==> config.mk <==
export PLATFORM = ihp-sg13g2
export DESIGN_NAME = sp1_arith_arb
export DESIGN_NICKNAME = d
export VERILOG_FILES = /design/src/rtl/sp1_arith_arb.sv
export SDC_FILE = /design/constraint.sdc
export NUM_CORES = 1
export LEC_CHECK = 0
export BUFFER_PORTS_ARGS = -buffer_cell sg13g2_buf_2
export CORE_MARGIN = 22
export CORE_UTILIZATION = 23
export DETAILED_ROUTE_END_ITERATION = 12
export SYNTH_ARGS = -nofsm -noshare
export SYNTH_HDL_FRONTEND = slang
export SYNTH_SLANG_ARGS = --single-unit
export TNS_END_PERCENT = 20
==> constraint.sdc <==
create_clock -name clk -period 4.8 [get_ports clk]
set_input_delay 0.24 -clock clk [delete_from_list [all_inputs] [get_ports clk]]
set_output_delay 0.24 -clock clk [all_outputs]
set_load 0.1 [all_outputs]
==> src/rtl/sp1_arith_arb.sv <==
// Round-robin arbiter sharing one add/incr/decr datapath among four requesters.
// One winner per cycle; result and one-hot ack are registered.
module sp1_arith_arb #(
    parameter int DW = 32
) (
    input  logic            clk,
    input  logic            rst,
    input  logic [3:0]      req,
    input  logic [7:0]      op,
    input  logic [4*DW-1:0] a,
    input  logic [4*DW-1:0] b,
    output logic [3:0]      ack,
    output logic [DW-1:0]   y,
    output logic            c
);

    logic [1:0]    ptr;
    logic [3:0]    elig;
    logic [7:0]    elig2;
    logic [3:0]    rot;
    logic [1:0]    off;
    logic [1:0]    w;
    logic          any;

    logic [1:0]    sel_op;
    logic [DW-1:0] sel_a;
    logic [DW-1:0] sel_b;
    logic [DW-1:0] opnd;
    logic          is_decr;
    logic [DW:0]   sum;

    // A requester sitting in its ack cycle must not be re-issued.
    assign elig  = req & ~ack;
    assign elig2 = {elig, elig};
    assign rot   = elig2[ptr +: 4];
    assign any   = |elig;

    always_comb begin
        off = 2'd0;
        priority case (1'b1)
            rot[0]:  off = 2'd0;
            rot[1]:  off = 2'd1;
            rot[2]:  off = 2'd2;
            rot[3]:  off = 2'd3;
            default: off = 2'd0;
        endcase
    end

    assign w = ptr + off;

    assign sel_op = op[{w, 1'b0} +: 2];
    assign sel_a  = a[w*DW +: DW];
    assign sel_b  = b[w*DW +: DW];

    // Decrement adds all-ones; borrow is the inverted carry.
    always_comb begin
        opnd    = sel_b;
        is_decr = 1'b0;
        case (sel_op)
            2'b01: opnd = {{(DW-1){1'b0}}, 1'b1};
            2'b10: begin
                opnd    = '1;
                is_decr = 1'b1;
            end
            default: opnd = sel_b;
        endcase
    end

    assign sum = {1'b0, sel_a} + {1'b0, opnd};

    always_ff @(posedge clk) begin
        if (rst) begin
            ack <= 4'b0000;
            y   <= '0;
            c   <= 1'b0;
            ptr <= 2'd0;
        end else if (any) begin
            ack <= 4'b0001 << w;
            y   <= sum[DW-1:0];
            c   <= sum[DW] ^ is_decr;
            ptr <= w + 2'd1;
        end else begin
            ack <= 4'b0000;
        end
    end

endmodule

Yosys cells after proc, flatten, opt, wreduce, memory -nomap -nowiden
Cells that the tools add are included.

cells by class
  add/subtract/negate cells = 3
  equality and inequality tests = 2
  shifts and indexed selects = 5
  muxes and demuxes = 6
  bitwise logic cells = 4
  reductions and logical operators = 2

operators with widths
  cell                                                  count
  indexed part select 128 x 8 -> 32 bit                 2
  one-hot mux 32 bit (2 select lines)                   1
  adder 32 x 32 -> 33 bit                               1
  two-way mux 2 bit                                     4
  indexed part select 8 x 3 -> 4 bit                    1
  indexed part select 8 x 4 -> 2 bit                    1
  bitwise AND 4 bit                                     1
  NOT 4 bit                                             1
  OR reduction 4 bit                                    1
  << shifter 1 x 2 -> 4 bit (first input constant)      1
  adder 2 x 1 -> 2 bit (second input constant)          1
  adder 2 bit                                           1
  equality test 2 x 1 -> 1 bit (second input constant)  1
  equality test 2 bit (second input constant)           1
  OR reduction 2 bit                                    1
  two-way mux 1 bit                                     1
  NOT 1 bit                                             1
  XOR 1 bit                                             1

word-level totals
  bits in registers = 39
  input bits = 270
  output and inout port bits = 37
  word-level logic and storage cells = 26

Logic depth before layout (Yosys ltp)
Gate-level depths: netlist (run 1).

  depth in word-level cells = 13
  gate-level depth with buffers = 25
  gate-level depth less buffers = 18

Worst setup path before layout (run 1)
No wires, ideal clock.

  path type = reg2reg
  start = register ack[3]
  end = register y[15]
  setup time = 0.128 ns
  data arrival time = 3.140 ns
  data required time = 4.672 ns
  setup slack = 1.531 ns
  cell stages (with the launch flop) = 24
  buffers on the path = 5
  clock period less this slack = 3.269 ns
  cell sequence = dfrbpq_1 > nand2b_2 > buf_8 > and2_1 > buf_4 > and2_1 > buf_8 > o21ai_1 > a221oi_1 > buf_8 > buf_8 > nand3_1 > a21oi_1 > xnor2_1 > and4_2 > and3_2 > o21ai_1 > a221oi_1 > o21ai_1 > o21ai_1 > o21ai_1 > o21ai_1 > xnor2_1 > a21oi_1

on the way
  longest elaborated chain between the ends = 12
  elaborated cells on any way between the ends = 16
  classes of those cells = add/sub: 2; eq/ne: 2; shift: 4; mux: 5; bitwise: 2; reduce/logical: 1

RTL lines
  element                                                           RTL line  RTL
  start, declared                                                   12        output logic [3:0] ack,
  start signal, assigned                                            78        ack <= 4'b0001 << w;
  NOT 4 bit *                                                       33        assign elig = req & ~ack;
  bitwise AND 4 bit *                                               33
  branches (longest 10 deep; another with adder 32 x 32 -> 33 bit)  --
  end signal, assigned                                              79        y <= sum[DW-1:0];
  end, declared                                                     13        output logic [DW-1:0] y,

Every way passes the cells marked *.
A chain may end at the register's enable or synchronous reset.

Final worst setup path (run 1)
  start = register ptr[1]
  end = register c

on the way
  longest elaborated chain between the ends = 11
  elaborated cells on any way between the ends = 15
  classes of those cells = add/sub: 2; eq/ne: 2; shift: 4; mux: 6; bitwise: 1

RTL lines
  element                                                          RTL line  RTL
  start, declared                                                  17        logic [1:0] ptr;
  start signal, assigned                                           81        ptr <= w + 2'd1;
  indexed part select 8 x 3 -> 4 bit                               35        assign rot = elig2[ptr +: 4];
  two-way mux 2 bit (4 in series)                                  40        priority case (1'b1)
  adder 2 bit *                                                    49        assign w = ptr + off;
  branches (longest 4 deep; another with adder 32 x 32 -> 33 bit)  --
  XOR 1 bit *                                                      80        c <= sum[DW] ^ is_decr;
  end signal, assigned                                             80
  end, declared                                                    14        output logic c

Marked as above.

==> impl_metrics.py, run 1 <==
metrics = {
    "outcome": {
        "status": "complete, no violations",
    },
    "detailed_routing": {
        "wl_per_cell_um": 34.1,
        "drtPass1Iterations": 5,
        "route.detailed.drc": 0,
        "ant_nets": 0,
        "dr.first_iter.drc_count": 754,
        "routed_wl_um": 47500,
        "viasPerCell": 6.26,
        "vias": 8704,
    },
    "die": {
        "taps": 0,
        "die_x_um": 275,
        "ioPinCount": 307,
        "initial_core_util_pct": 23.5,
        "core_um2": 52400,
        "num_rows": 60,
        "fp.dieH_um": 275,
        "die_area_um2": 75700,
    },
    "grt": {
        "antenna_found_initial": 0,
        "grt.total_usage_pct": 8.00,
        "first_global_vias": 8629,
        "grt_pass1_wl_um": 67600,
        "grt_max_degree": 9,
        "grt_overflow_total": 0,
    },
    "critical_path": {
        "worstReg2RegEnd": "c$_SDFFE_PP0P_",
        "crit_type": "flop to flop",
        "crit_start": "ptr[1]$_SDFFE_PP0P_",
        "crit_required_ns": 4.84,
        "arrival_ns": 4.05,
        "crit_path_end_kind": "flop",
        "critPathMaxFanout": 8,
        "timing.rr.start": "ptr[1]$_SDFFE_PP0P_",
        "reg2reg_depth": 22,
        "cp-start-kind": "flop",
        "crit_path_end": "c$_SDFFE_PP0P_",
        "reg2reg_slack_ns": 0.79,
    },
    "placed_design": {
        "dpl.hpwl_um": 42100,
        "port-buffer-count": 306,
        "place.gp.congestion": 0.616,
    },
    "synth": {
        "synth_cells": 1045,
        "ys_ff_latch": 39,
        "synth_largest_area_cell": "dfrbpq_1",
        "synth_top_area_share_pct": 15.6,
        "synthFlopType": "dfrbpq_1",
        "synth_cell_types": 41,
        "synth.area.top_cells": "dfrbpq_1, o21ai_1, mux4_1, nor2_1, a21oi_1",
        "ys_seq_area_share_pct": 15.6,
        "ys_warn_count": 1,
        "syn-cell-area_um2": 12300,
        "syn_area_per_cell_um2": 11.8,
    },
    "cts": {
        "clock_latency_ns": 0.17,
        "root_buffer": "buf_8",
        "cts.sink_count": 39,
        "hold_buffers": 0,
        "cts_tree": "built",
        "cts_resized": 0,
        "clock_path_buffers": 2,
        "path_clk_slew_ns": 0.03,
        "cts_buffers": 9,
        "cts_setup_buffers": 0,
        "cts_max_level": 3,
    },
    "sta": {
        "fmax_ghz": 0.249,
        "rsz0062_at_grt": "no",
        "report.final.slew_viol_count": 0,
        "fanout_violations": 0,
        "min_period_over_period_pct": 83.6,
        "maxSlewHeadroom_pct": 76.0,
        "setup_viol": 0,
        "setup_tns_ns": 0,
        "finalHoldViolCount": 0,
        "min_period_ns": 4.01,
        "clock_skew_ns": 0.00210,
        "worstMarginPinSlew_ns": 0.602,
    },
    "pwr": {
        "finalPower_w": 0.00486,
        "ir_worst_vdd_mv": 5.93,
        "power_density_nw_per_um2": 323,
        "p_leak_nw": 2380,
    },
    "job": {
        "maxCapViolations": 0,
    },
    "final_layout": {
        "final_common_cell": "buf_2",
        "most-common-layout-cells": "buf_2, o21ai_1, nor2_1",
        "n_antenna_cell": 0,
        "drive_above_1_share_pct": 24.1,
        "fillers": 3738,
        "area_growth_pct": 22.6,
        "final_nets": 1662,
    },
    "hold_path": {
        "hold_class": "input port to flop",
    },
}
==> where the power goes <==
part	internal (W)	switching, W
Clock	0.000138	0.0000845
Sequential	0.000646	0.0000456
Combinational	0.00142	0.00253
Total	0.00220	0.00266
==> how the worst min path moves through the flow <==
stage          cells past startpoint           startpoint                  end  slack (ns)
4_1_cts                            2                  rst   y[26]$_SDFFE_PP0P_        0.20
6_report                           2                  rst   y[26]$_SDFFE_PP0P_        0.20
5_1_grt                            2                  rst   y[26]$_SDFFE_PP0P_        0.19
3_3_place_gp                       2   y[17]$_SDFFE_PP0P_   y[17]$_SDFFE_PP0P_        0.28
2_1_floorplan                      3  ptr[0]$_SDFFE_PP0P_  ptr[0]$_SDFFE_PP0P_        0.39
3_5_place_dp                       2   y[27]$_SDFFE_PP0P_   y[27]$_SDFFE_PP0P_        0.29
==> metal layers <==
layer	wire, um	GRT usage [%]	vias to the layer above
Metal3	21500	13.0	352
Metal2	23700	19.5	3983
Metal5	16	0	-
Metal4	2230	0.199	2
Metal1	-	-	4367
==> final cells by class <==
type	count	area [um^2]	area share (%)
flip-flops and latches	39	1910	12.7
multi-input cells	827	8790	58.4
repair buffers	388	3370	22.4
clock inverters	1	5.44	0.0362
tie cells	39	283	1.88
inverters	88	481	3.19
clock buffers	9	212	1.41
==> through the flow <==
stage          hold WS [ns]  instances  util [%]  area, um^2  setup slack, ns
2_1_floorplan         0.386       1083         -       12600             1.53
3_3_place_gp          0.283       1381      28.3       14800            0.953
3_5_place_dp          0.288       1381      28.3       14800            0.831
4_1_cts               0.196       1391      28.7       15100            0.892
5_1_grt               0.192       1391      28.7       15100            0.445
6_report              0.202       1391      28.7       15100            0.788
==> synthesized netlist by cell type (26+ instances only) <==
cell type	count
a22oi_1	50
and2_1	26
nor3_1	39
a21oi_1	79
a221oi_1	29
o21ai_1	127
xnor2_1	35
nor2_1	105
inv_1	87
nand3_1	62
nand2_1	76
buf_1	36
dfrbpq_1	39
==> sequential cells by signal, indices dropped and copies added, names as in the netlist <==
register,flops
y,32
ack,4
ptr,2
c,1
==> cells by family after synthesis <==
family                 count (synthesis)  share of synthesized area (%)
AO/OA/AOI/OAI                        314                           26.1
XOR/XNOR                              48                           5.67
buffers and inverters                178                           12.8
flip-flops                            39                           15.6
multiplexers                          43                           9.60
other                                  1                         0.0591
AND/OR/NAND/NOR                      422                           30.1
==> critical path, stage by stage, from the launching register on <==
cell      delay (ns)
dfrbpq_1        0.24
buf_1           0.18
nand3b_1        0.15
nand4_1         0.11
buf_1           0.20
a22oi_1         0.11
a221oi_1        0.24
buf_1           0.23
buf_1           0.19
buf_1           0.20
a221oi_1        0.15
or3_1           0.19
a22oi_1         0.24
nand4_1         0.21
a221oi_1        0.13
o21ai_1         0.13
nand4_1         0.11
nand4_1         0.24
nand4_1         0.10
nand4_1         0.16
o21ai_1         0.15
mux2_1          0.20
o21ai_1         0.04
No activity file was read; power rests on OpenSTA's default activity.
==> run 2: changes to the inputs <==
- clock period: 4.8 -> 3.8 ns (I/O delays scaled with it)
==> impl_metrics.py, run 2 (synthesis results as in run 1) <==
metrics = {
    "pwr": {
        "power_density_nw_per_um2": 403,
        "p_leak_nw": 2350,
        "finalPower_w": 0.00630,
        "ir_worst_vdd_mv": 13.8,
    },
    "detailed_routing": {
        "drtPass1Iterations": 4,
        "dr_wl_metal4_um": 2520,
        "dr.first_iter.drc_count": 528,
        "wl_metal3_um": 21300,
        "viasPerCell": 6.17,
        "route.detailed.drc": 0,
        "wirelength_metal2_um": 22800,
        "routed_wl_um": 46700,
        "vias": 8945,
        "wl_per_cell_um": 32.2,
        "ant_nets": 0,
    },
    "final_layout": {
        "final_nets": 1721,
        "n_antenna_cell": 0,
        "final_common_cell": "buf_2",
        "largestRegisters": "y x32, ack x4, ptr x2",
        "drive_above_1_share_pct": 25.7,
        "area_growth_pct": 27.4,
        "fin_area_um2": 15600,
        "top_register": "y",
        "most-common-layout-cells": "buf_2, o21ai_1, buf_1",
        "largest_reg_flops": 32,
        "fin_util_pct": 29.9,
    },
    "grt": {
        "antenna_found_initial": 0,
        "grt_max_degree": 9,
        "grt.total_usage_pct": 7.78,
        "grt_pass1_wl_um": 66000,
        "grt_overflow_total": 0,
        "first_global_vias": 8683,
    },
    "critical_path": {
        "crit_chain": "inv_2 > a221oi_1 > a21o_2 > a22oi_1 > a221oi_1 > buf_1 > buf_1 > a221oi_1 > buf_1 > or3_1 > a22oi_1 > nand4_1 > a221oi_1 > o21ai_1 > nand4_1 > nand4_1 > nand4_1 > nand4_1 > or2_1 > nand3b_1 > and4_1",
        "timing.rr.start": "ptr[0]$_SDFFE_PP0P_",
        "crit_path_end_kind": "flop",
        "cpPeakStageDelay_ns": 0.26,
        "worstReg2RegEnd": "y[31]$_SDFFE_PP0P_",
        "crit_required_ns": 3.85,
        "critPathMaxFanout": 8,
        "cp-start-kind": "flop",
        "reg2reg_slack_ns": 0.24,
        "cp_slowest_cell": "dfrbpq_1",
        "crit_path_frequent_cell": "nand4_1",
        "reg2reg_depth": 21,
        "arrival_ns": 3.61,
        "crit_type": "flop to flop",
    },
    "cts": {
        "root_buffer": "buf_8",
        "clock_path_buffers": 2,
        "cts_tree": "built",
        "clock_latency_ns": 0.17,
        "hold_buffers": 0,
        "cts_buffers": 9,
        "path_clk_slew_ns": 0.03,
        "cts_max_level": 3,
        "cts.sink_count": 39,
    },
    "die": {
        "core_um2": 52400,
        "taps": 0,
        "die_area_um2": 75700,
        "initial_core_util_pct": 23.5,
        "die_x_um": 275,
        "fp.dieH_um": 275,
        "ioPinCount": 307,
        "num_rows": 60,
    },
    "sta": {
        "worstMarginPinSlew_ns": 0.498,
        "setup_viol": 0,
        "fmax_ghz": 0.281,
        "clock_skew_ns": 0.00144,
        "rsz0062_at_grt": "yes",
        "finalHoldViolCount": 0,
        "min_period_ns": 3.56,
        "maxSlewHeadroom_pct": 80.2,
        "hold_ws_ns": 0.176,
        "report.final.slew_viol_count": 0,
        "min_period_over_period_pct": 93.6,
        "fanout_violations": 0,
    },
    "placed_design": {
        "dpl.hpwl_um": 41700,
        "port-buffer-count": 306,
        "place.gp.congestion": 0.608,
        "placed_area_um2": 15100,
    },
    "hold_path": {
        "worstHoldStart": "rst",
        "min_to": "y[26]$_SDFFE_PP0P_",
        "hold_depth": 2,
        "hold_class": "input port to flop",
    },
    "outcome": {
        "status": "complete, no violations",
    },
    "job": {
        "maxCapViolations": 0,
    },
}
## run 2: changes by cell type in the layout (fill, tap and decap cells not counted), sizes merged
cell / delta
buf: +59
## run 2: how the worst max path moves through the flow
stage / start / end / slack [ns] / cells after the start
after floorplan: ack[3]$_SDFF_PP0_ / y[15]$_SDFFE_PP0P_ / 0.53 / 23
after global placement: req[1] / y[31]$_SDFFE_PP0P_ / 0.23 / 19
after detailed placement: req[1] / y[31]$_SDFFE_PP0P_ / 0.08 / 19
after CTS: ack[1]$_SDFF_PP0_ / y[31]$_SDFFE_PP0P_ / 0.12 / 18
after global routing: ack[2]$_SDFF_PP0_ / y[31]$_SDFFE_PP0P_ / -0.06 / 20
final: ptr[0]$_SDFFE_PP0P_ / y[31]$_SDFFE_PP0P_ / 0.24 / 21
## run 2: worst max-delay path: cells and delay by family, from the launching register on
family                 cells  cell delay [ns]
buffers and inverters      4             0.59
AO/OA/AOI/OAI              8             1.24
AND/OR/NAND/NOR            9             1.35
flip-flops                 1             0.26
## run 2: timing repair
action	4_1_cts	5_1_grt
endpoints found under the setup margin	0	12
setup buffers	0	31
gates resized for setup	0	13
## run 2: layer usage
layer / part of all wire [%] / GRT usage, % / up-vias
Metal5: 0.049 / 0 / -
Metal4: 5.4 / 0.403 / 4
Metal2: 49 / 18.6 / 4122
Metal3: 46 / 12.8 / 329
Metal1: - / - / 4490
## run 2: layout make-up
cell class              count  area [um^2]
fillers                  3681        36700
multi-input cells         827         8820
repair buffers            447         3940
flip-flops and latches     39         1910
inverters                  88          481
tie cells                  39          283
clock buffers               9          212
clock inverters             1         5.44
## run 2: report_power, final
part	switching (W)	internal (W)	total (W)
sequential	0.0000565	0.000816	0.000872
combinational	0.00317	0.00198	0.00515
clock	0.000106	0.000174	0.000282
## run 2: metrics by stage
| step | setup slack, ns | setup TNS, ns | cells |
|---|---|---|---|
| floorplan | 0.531 | 0 | 1083 |
| global placement | 0.226 | 0 | 1409 |
| detailed placement | 0.0836 | 0 | 1409 |
| CTS | 0.116 | 0 | 1419 |
| global route | -0.0595 | -0.0988 | 1450 |
| finish | 0.243 | 0 | 1450 |
==> run 3: changes to the inputs <==
- REMOVE_ABC_BUFFERS: default -> 1
==> impl_metrics.py, run 3 (synthesis results as in run 1) <==
metrics = {
    "outcome": {
        "status": "complete, no violations",
    },
    "placed_design": {
        "place.gp.congestion": 0.627,
        "dpl.hpwl_um": 42500,
        "dpl.cell_count": 1399,
        "port-buffer-count": 306,
    },
    "final_layout": {
        "drive_above_1_share_pct": 25.5,
        "area_growth_pct": 25.1,
        "most-common-layout-cells": "buf_2, o21ai_1, nor2_1",
        "largest_reg_flops": 32,
        "n_antenna_cell": 0,
        "final_common_cell": "buf_2",
        "largestRegisters": "y x32, ack x4, ptr x2",
        "final_nets": 1692,
        "final_cell_count_no_fill": 1421,
        "fillers": 3704,
        "top_register": "y",
    },
    "detailed_routing": {
        "wl_per_cell_um": 34.0,
        "routed_wl_um": 48300,
        "viasPerCell": 6.33,
        "route.detailed.drc": 0,
        "ant_nets": 0,
        "drtPass1Iterations": 5,
        "vias": 9000,
        "dr.first_iter.drc_count": 631,
    },
    "cts": {
        "clock_latency_ns": 0.19,
        "cts.sink_count": 39,
        "root_buffer": "buf_8",
        "cts_buffers": 9,
        "path_clk_slew_ns": 0.03,
        "hold_buffers": 0,
        "clock_path_buffers": 2,
        "cts_max_level": 3,
        "cts_tree": "built",
    },
    "die": {
        "ioPinCount": 307,
        "core_um2": 52400,
        "fp.dieH_um": 275,
        "num_rows": 60,
        "initial_core_util_pct": 23.5,
        "die_area_um2": 75700,
        "die_x_um": 275,
        "taps": 0,
    },
    "sta": {
        "fmax_ghz": 0.282,
        "report.final.slew_viol_count": 0,
        "finalHoldViolCount": 0,
        "min_period_over_period_pct": 93.3,
        "hold_ws_ns": 0.295,
        "worstMarginPinSlew_ns": 0.568,
        "maxSlewHeadroom_pct": 77.4,
        "setup_viol": 0,
        "clock_skew_ns": 0.00729,
        "min_period_ns": 3.54,
        "fanout_violations": 0,
    },
    "critical_path": {
        "reg2reg_depth": 21,
        "worstReg2RegEnd": "y[29]$_SDFFE_PP0P_",
        "cp_slowest_cell": "and4_1",
        "cp-start-kind": "flop",
        "arrival_ns": 3.60,
        "critical_path_cell_count": 21,
        "reg2reg_slack_ns": 0.26,
        "path_buf_inv": 4,
        "cp_top_family": "simple AND/OR/NAND/NOR gates",
        "critPathMaxFanout": 8,
        "crit_type": "flop to flop",
        "cpPeakStageDelay_ns": 0.23,
        "crit_chain": "buf_1 > nand3b_1 > nand4_1 > nand2_1 > buf_1 > buf_2 > a221oi_1 > or3_1 > buf_1 > and4_1 > o21ai_1 > nand3_1 > a221oi_1 > or3_1 > nand4_1 > nand4_1 > and4_1 > a21oi_1 > nor2_1 > xnor2_1 > a21oi_1",
        "crit_path_end": "y[29]$_SDFFE_PP0P_",
        "crit_required_ns": 3.86,
        "crit_start": "ptr[1]$_SDFFE_PP0P_",
        "timing.rr.start": "ptr[1]$_SDFFE_PP0P_",
        "crit_path_end_kind": "flop",
    },
    "grt": {
        "grt_pass1_wl_um": 67900,
        "use_metal3_pct": 13.2,
        "antenna_found_initial": 0,
        "first_global_vias": 8698,
        "top_usage_layer": "Metal2",
        "grt.total_usage_pct": 8.10,
        "grtUsagemetal4_pct": 0.721,
        "use_metal2_pct": 19.2,
        "grt_max_degree": 9,
        "grt_overflow_total": 0,
    },
    "pwr": {
        "ir_worst_vdd_mv": 7.27,
        "power_density_nw_per_um2": 400,
        "p_leak_nw": 2370,
    },
    "hold_path": {
        "hold_depth": 2,
        "hold_class": "flop to flop",
    },
    "job": {
        "maxCapViolations": 0,
    },
}
-- run 3: cell types whose count changed in the layout (fill, tap and decap cells not counted), moves of 2 or more --
cell | before | now
a21oi_1 | 77 | 79
and2_2 | 2 | 0
a21oi_2 | 6 | 4
buf_1 | 110 | 86
and2_1 | 24 | 26
buf_8 | 13 | 10
buf_2 | 329 | 327
-- run 3: worst reg2reg max path, stage delays in order (launching register included) --
cell	delay [ns]
dfrbpq_1	0.21
buf_1	0.16
nand3b_1	0.12
nand4_1	0.22
nand2_1	0.17
buf_1	0.20
buf_2	0.17
a221oi_1	0.10
or3_1	0.19
buf_1	0.16
and4_1	0.12
o21ai_1	0.17
nand3_1	0.15
a221oi_1	0.20
or3_1	0.16
nand4_1	0.19
nand4_1	0.16
and4_1	0.23
a21oi_1	0.09
nor2_1	0.09
xnor2_1	0.11
a21oi_1	0.07
-- run 3: routing by layer --
layer   routed length (um)  vias up  part of all wire (%)
Metal3               22100      397                    46
Metal5                  51        -                  0.11
Metal1                   -     4436                     -
Metal4                3160        7                   6.5
Metal2               23000     4160                    48
-- run 3: worst min path at each step --
stage | to | slack, ns | from
after CTS | y[11]$_SDFFE_PP0P_ | 0.30 | y[11]$_SDFFE_PP0P_
after global routing | y[17]$_SDFFE_PP0P_ | 0.31 | y[17]$_SDFFE_PP0P_
final | y[17]$_SDFFE_PP0P_ | 0.30 | y[17]$_SDFFE_PP0P_
after global placement | y[17]$_SDFFE_PP0P_ | 0.28 | y[17]$_SDFFE_PP0P_
after floorplan | y[0]$_SDFFE_PP0P_ | 0.24 | rst
after detailed placement | y[11]$_SDFFE_PP0P_ | 0.29 | y[11]$_SDFFE_PP0P_
-- run 3: final cells by class --
cell class	count	area, um^2	share of cell area [%]
Multi-Input combinational cell	827	8800	57.3
Inverter	88	481	3.13
Timing Repair Buffer	418	3670	23.9
Tie cell	39	283	1.84
Sequential cell	39	1910	12.4
Clock buffer	9	212	1.38
Clock inverter	1	5.44	0.0354
-- run 3: per-stage QoR --
step | utilization (%) | setup slack [ns] | total power, W | setup TNS [ns] | area, um^2
final | 29.3 | 0.256 | 0.00614 | 0 | 15400
after global routing | 29.3 | -0.0133 | 0.00663 | -0.0133 | 15400
after CTS | 29.1 | 0.128 | 0.00605 | 0 | 15200
after detailed placement | 28.7 | 0.101 | 0.00572 | 0 | 15000
after global placement | 28.7 | 0.245 | 0.00565 | 0 | 15000
after floorplan | - | -1.36 | 0.00452 | -32.53 | 11500
-- run 3: power breakdown --
part           switching (W)  total [W]  internal [W]
combinational        0.00308    0.00496       0.00188
clock               0.000136   0.000313      0.000175
sequential         0.0000520   0.000867      0.000815
total                0.00327    0.00614       0.00287
-- run 3: timing repair --
item | CTS | global route
gates resized for setup | 0 | 13
setup buffers | 0 | 12
setup endpoints to repair | 0 | 11
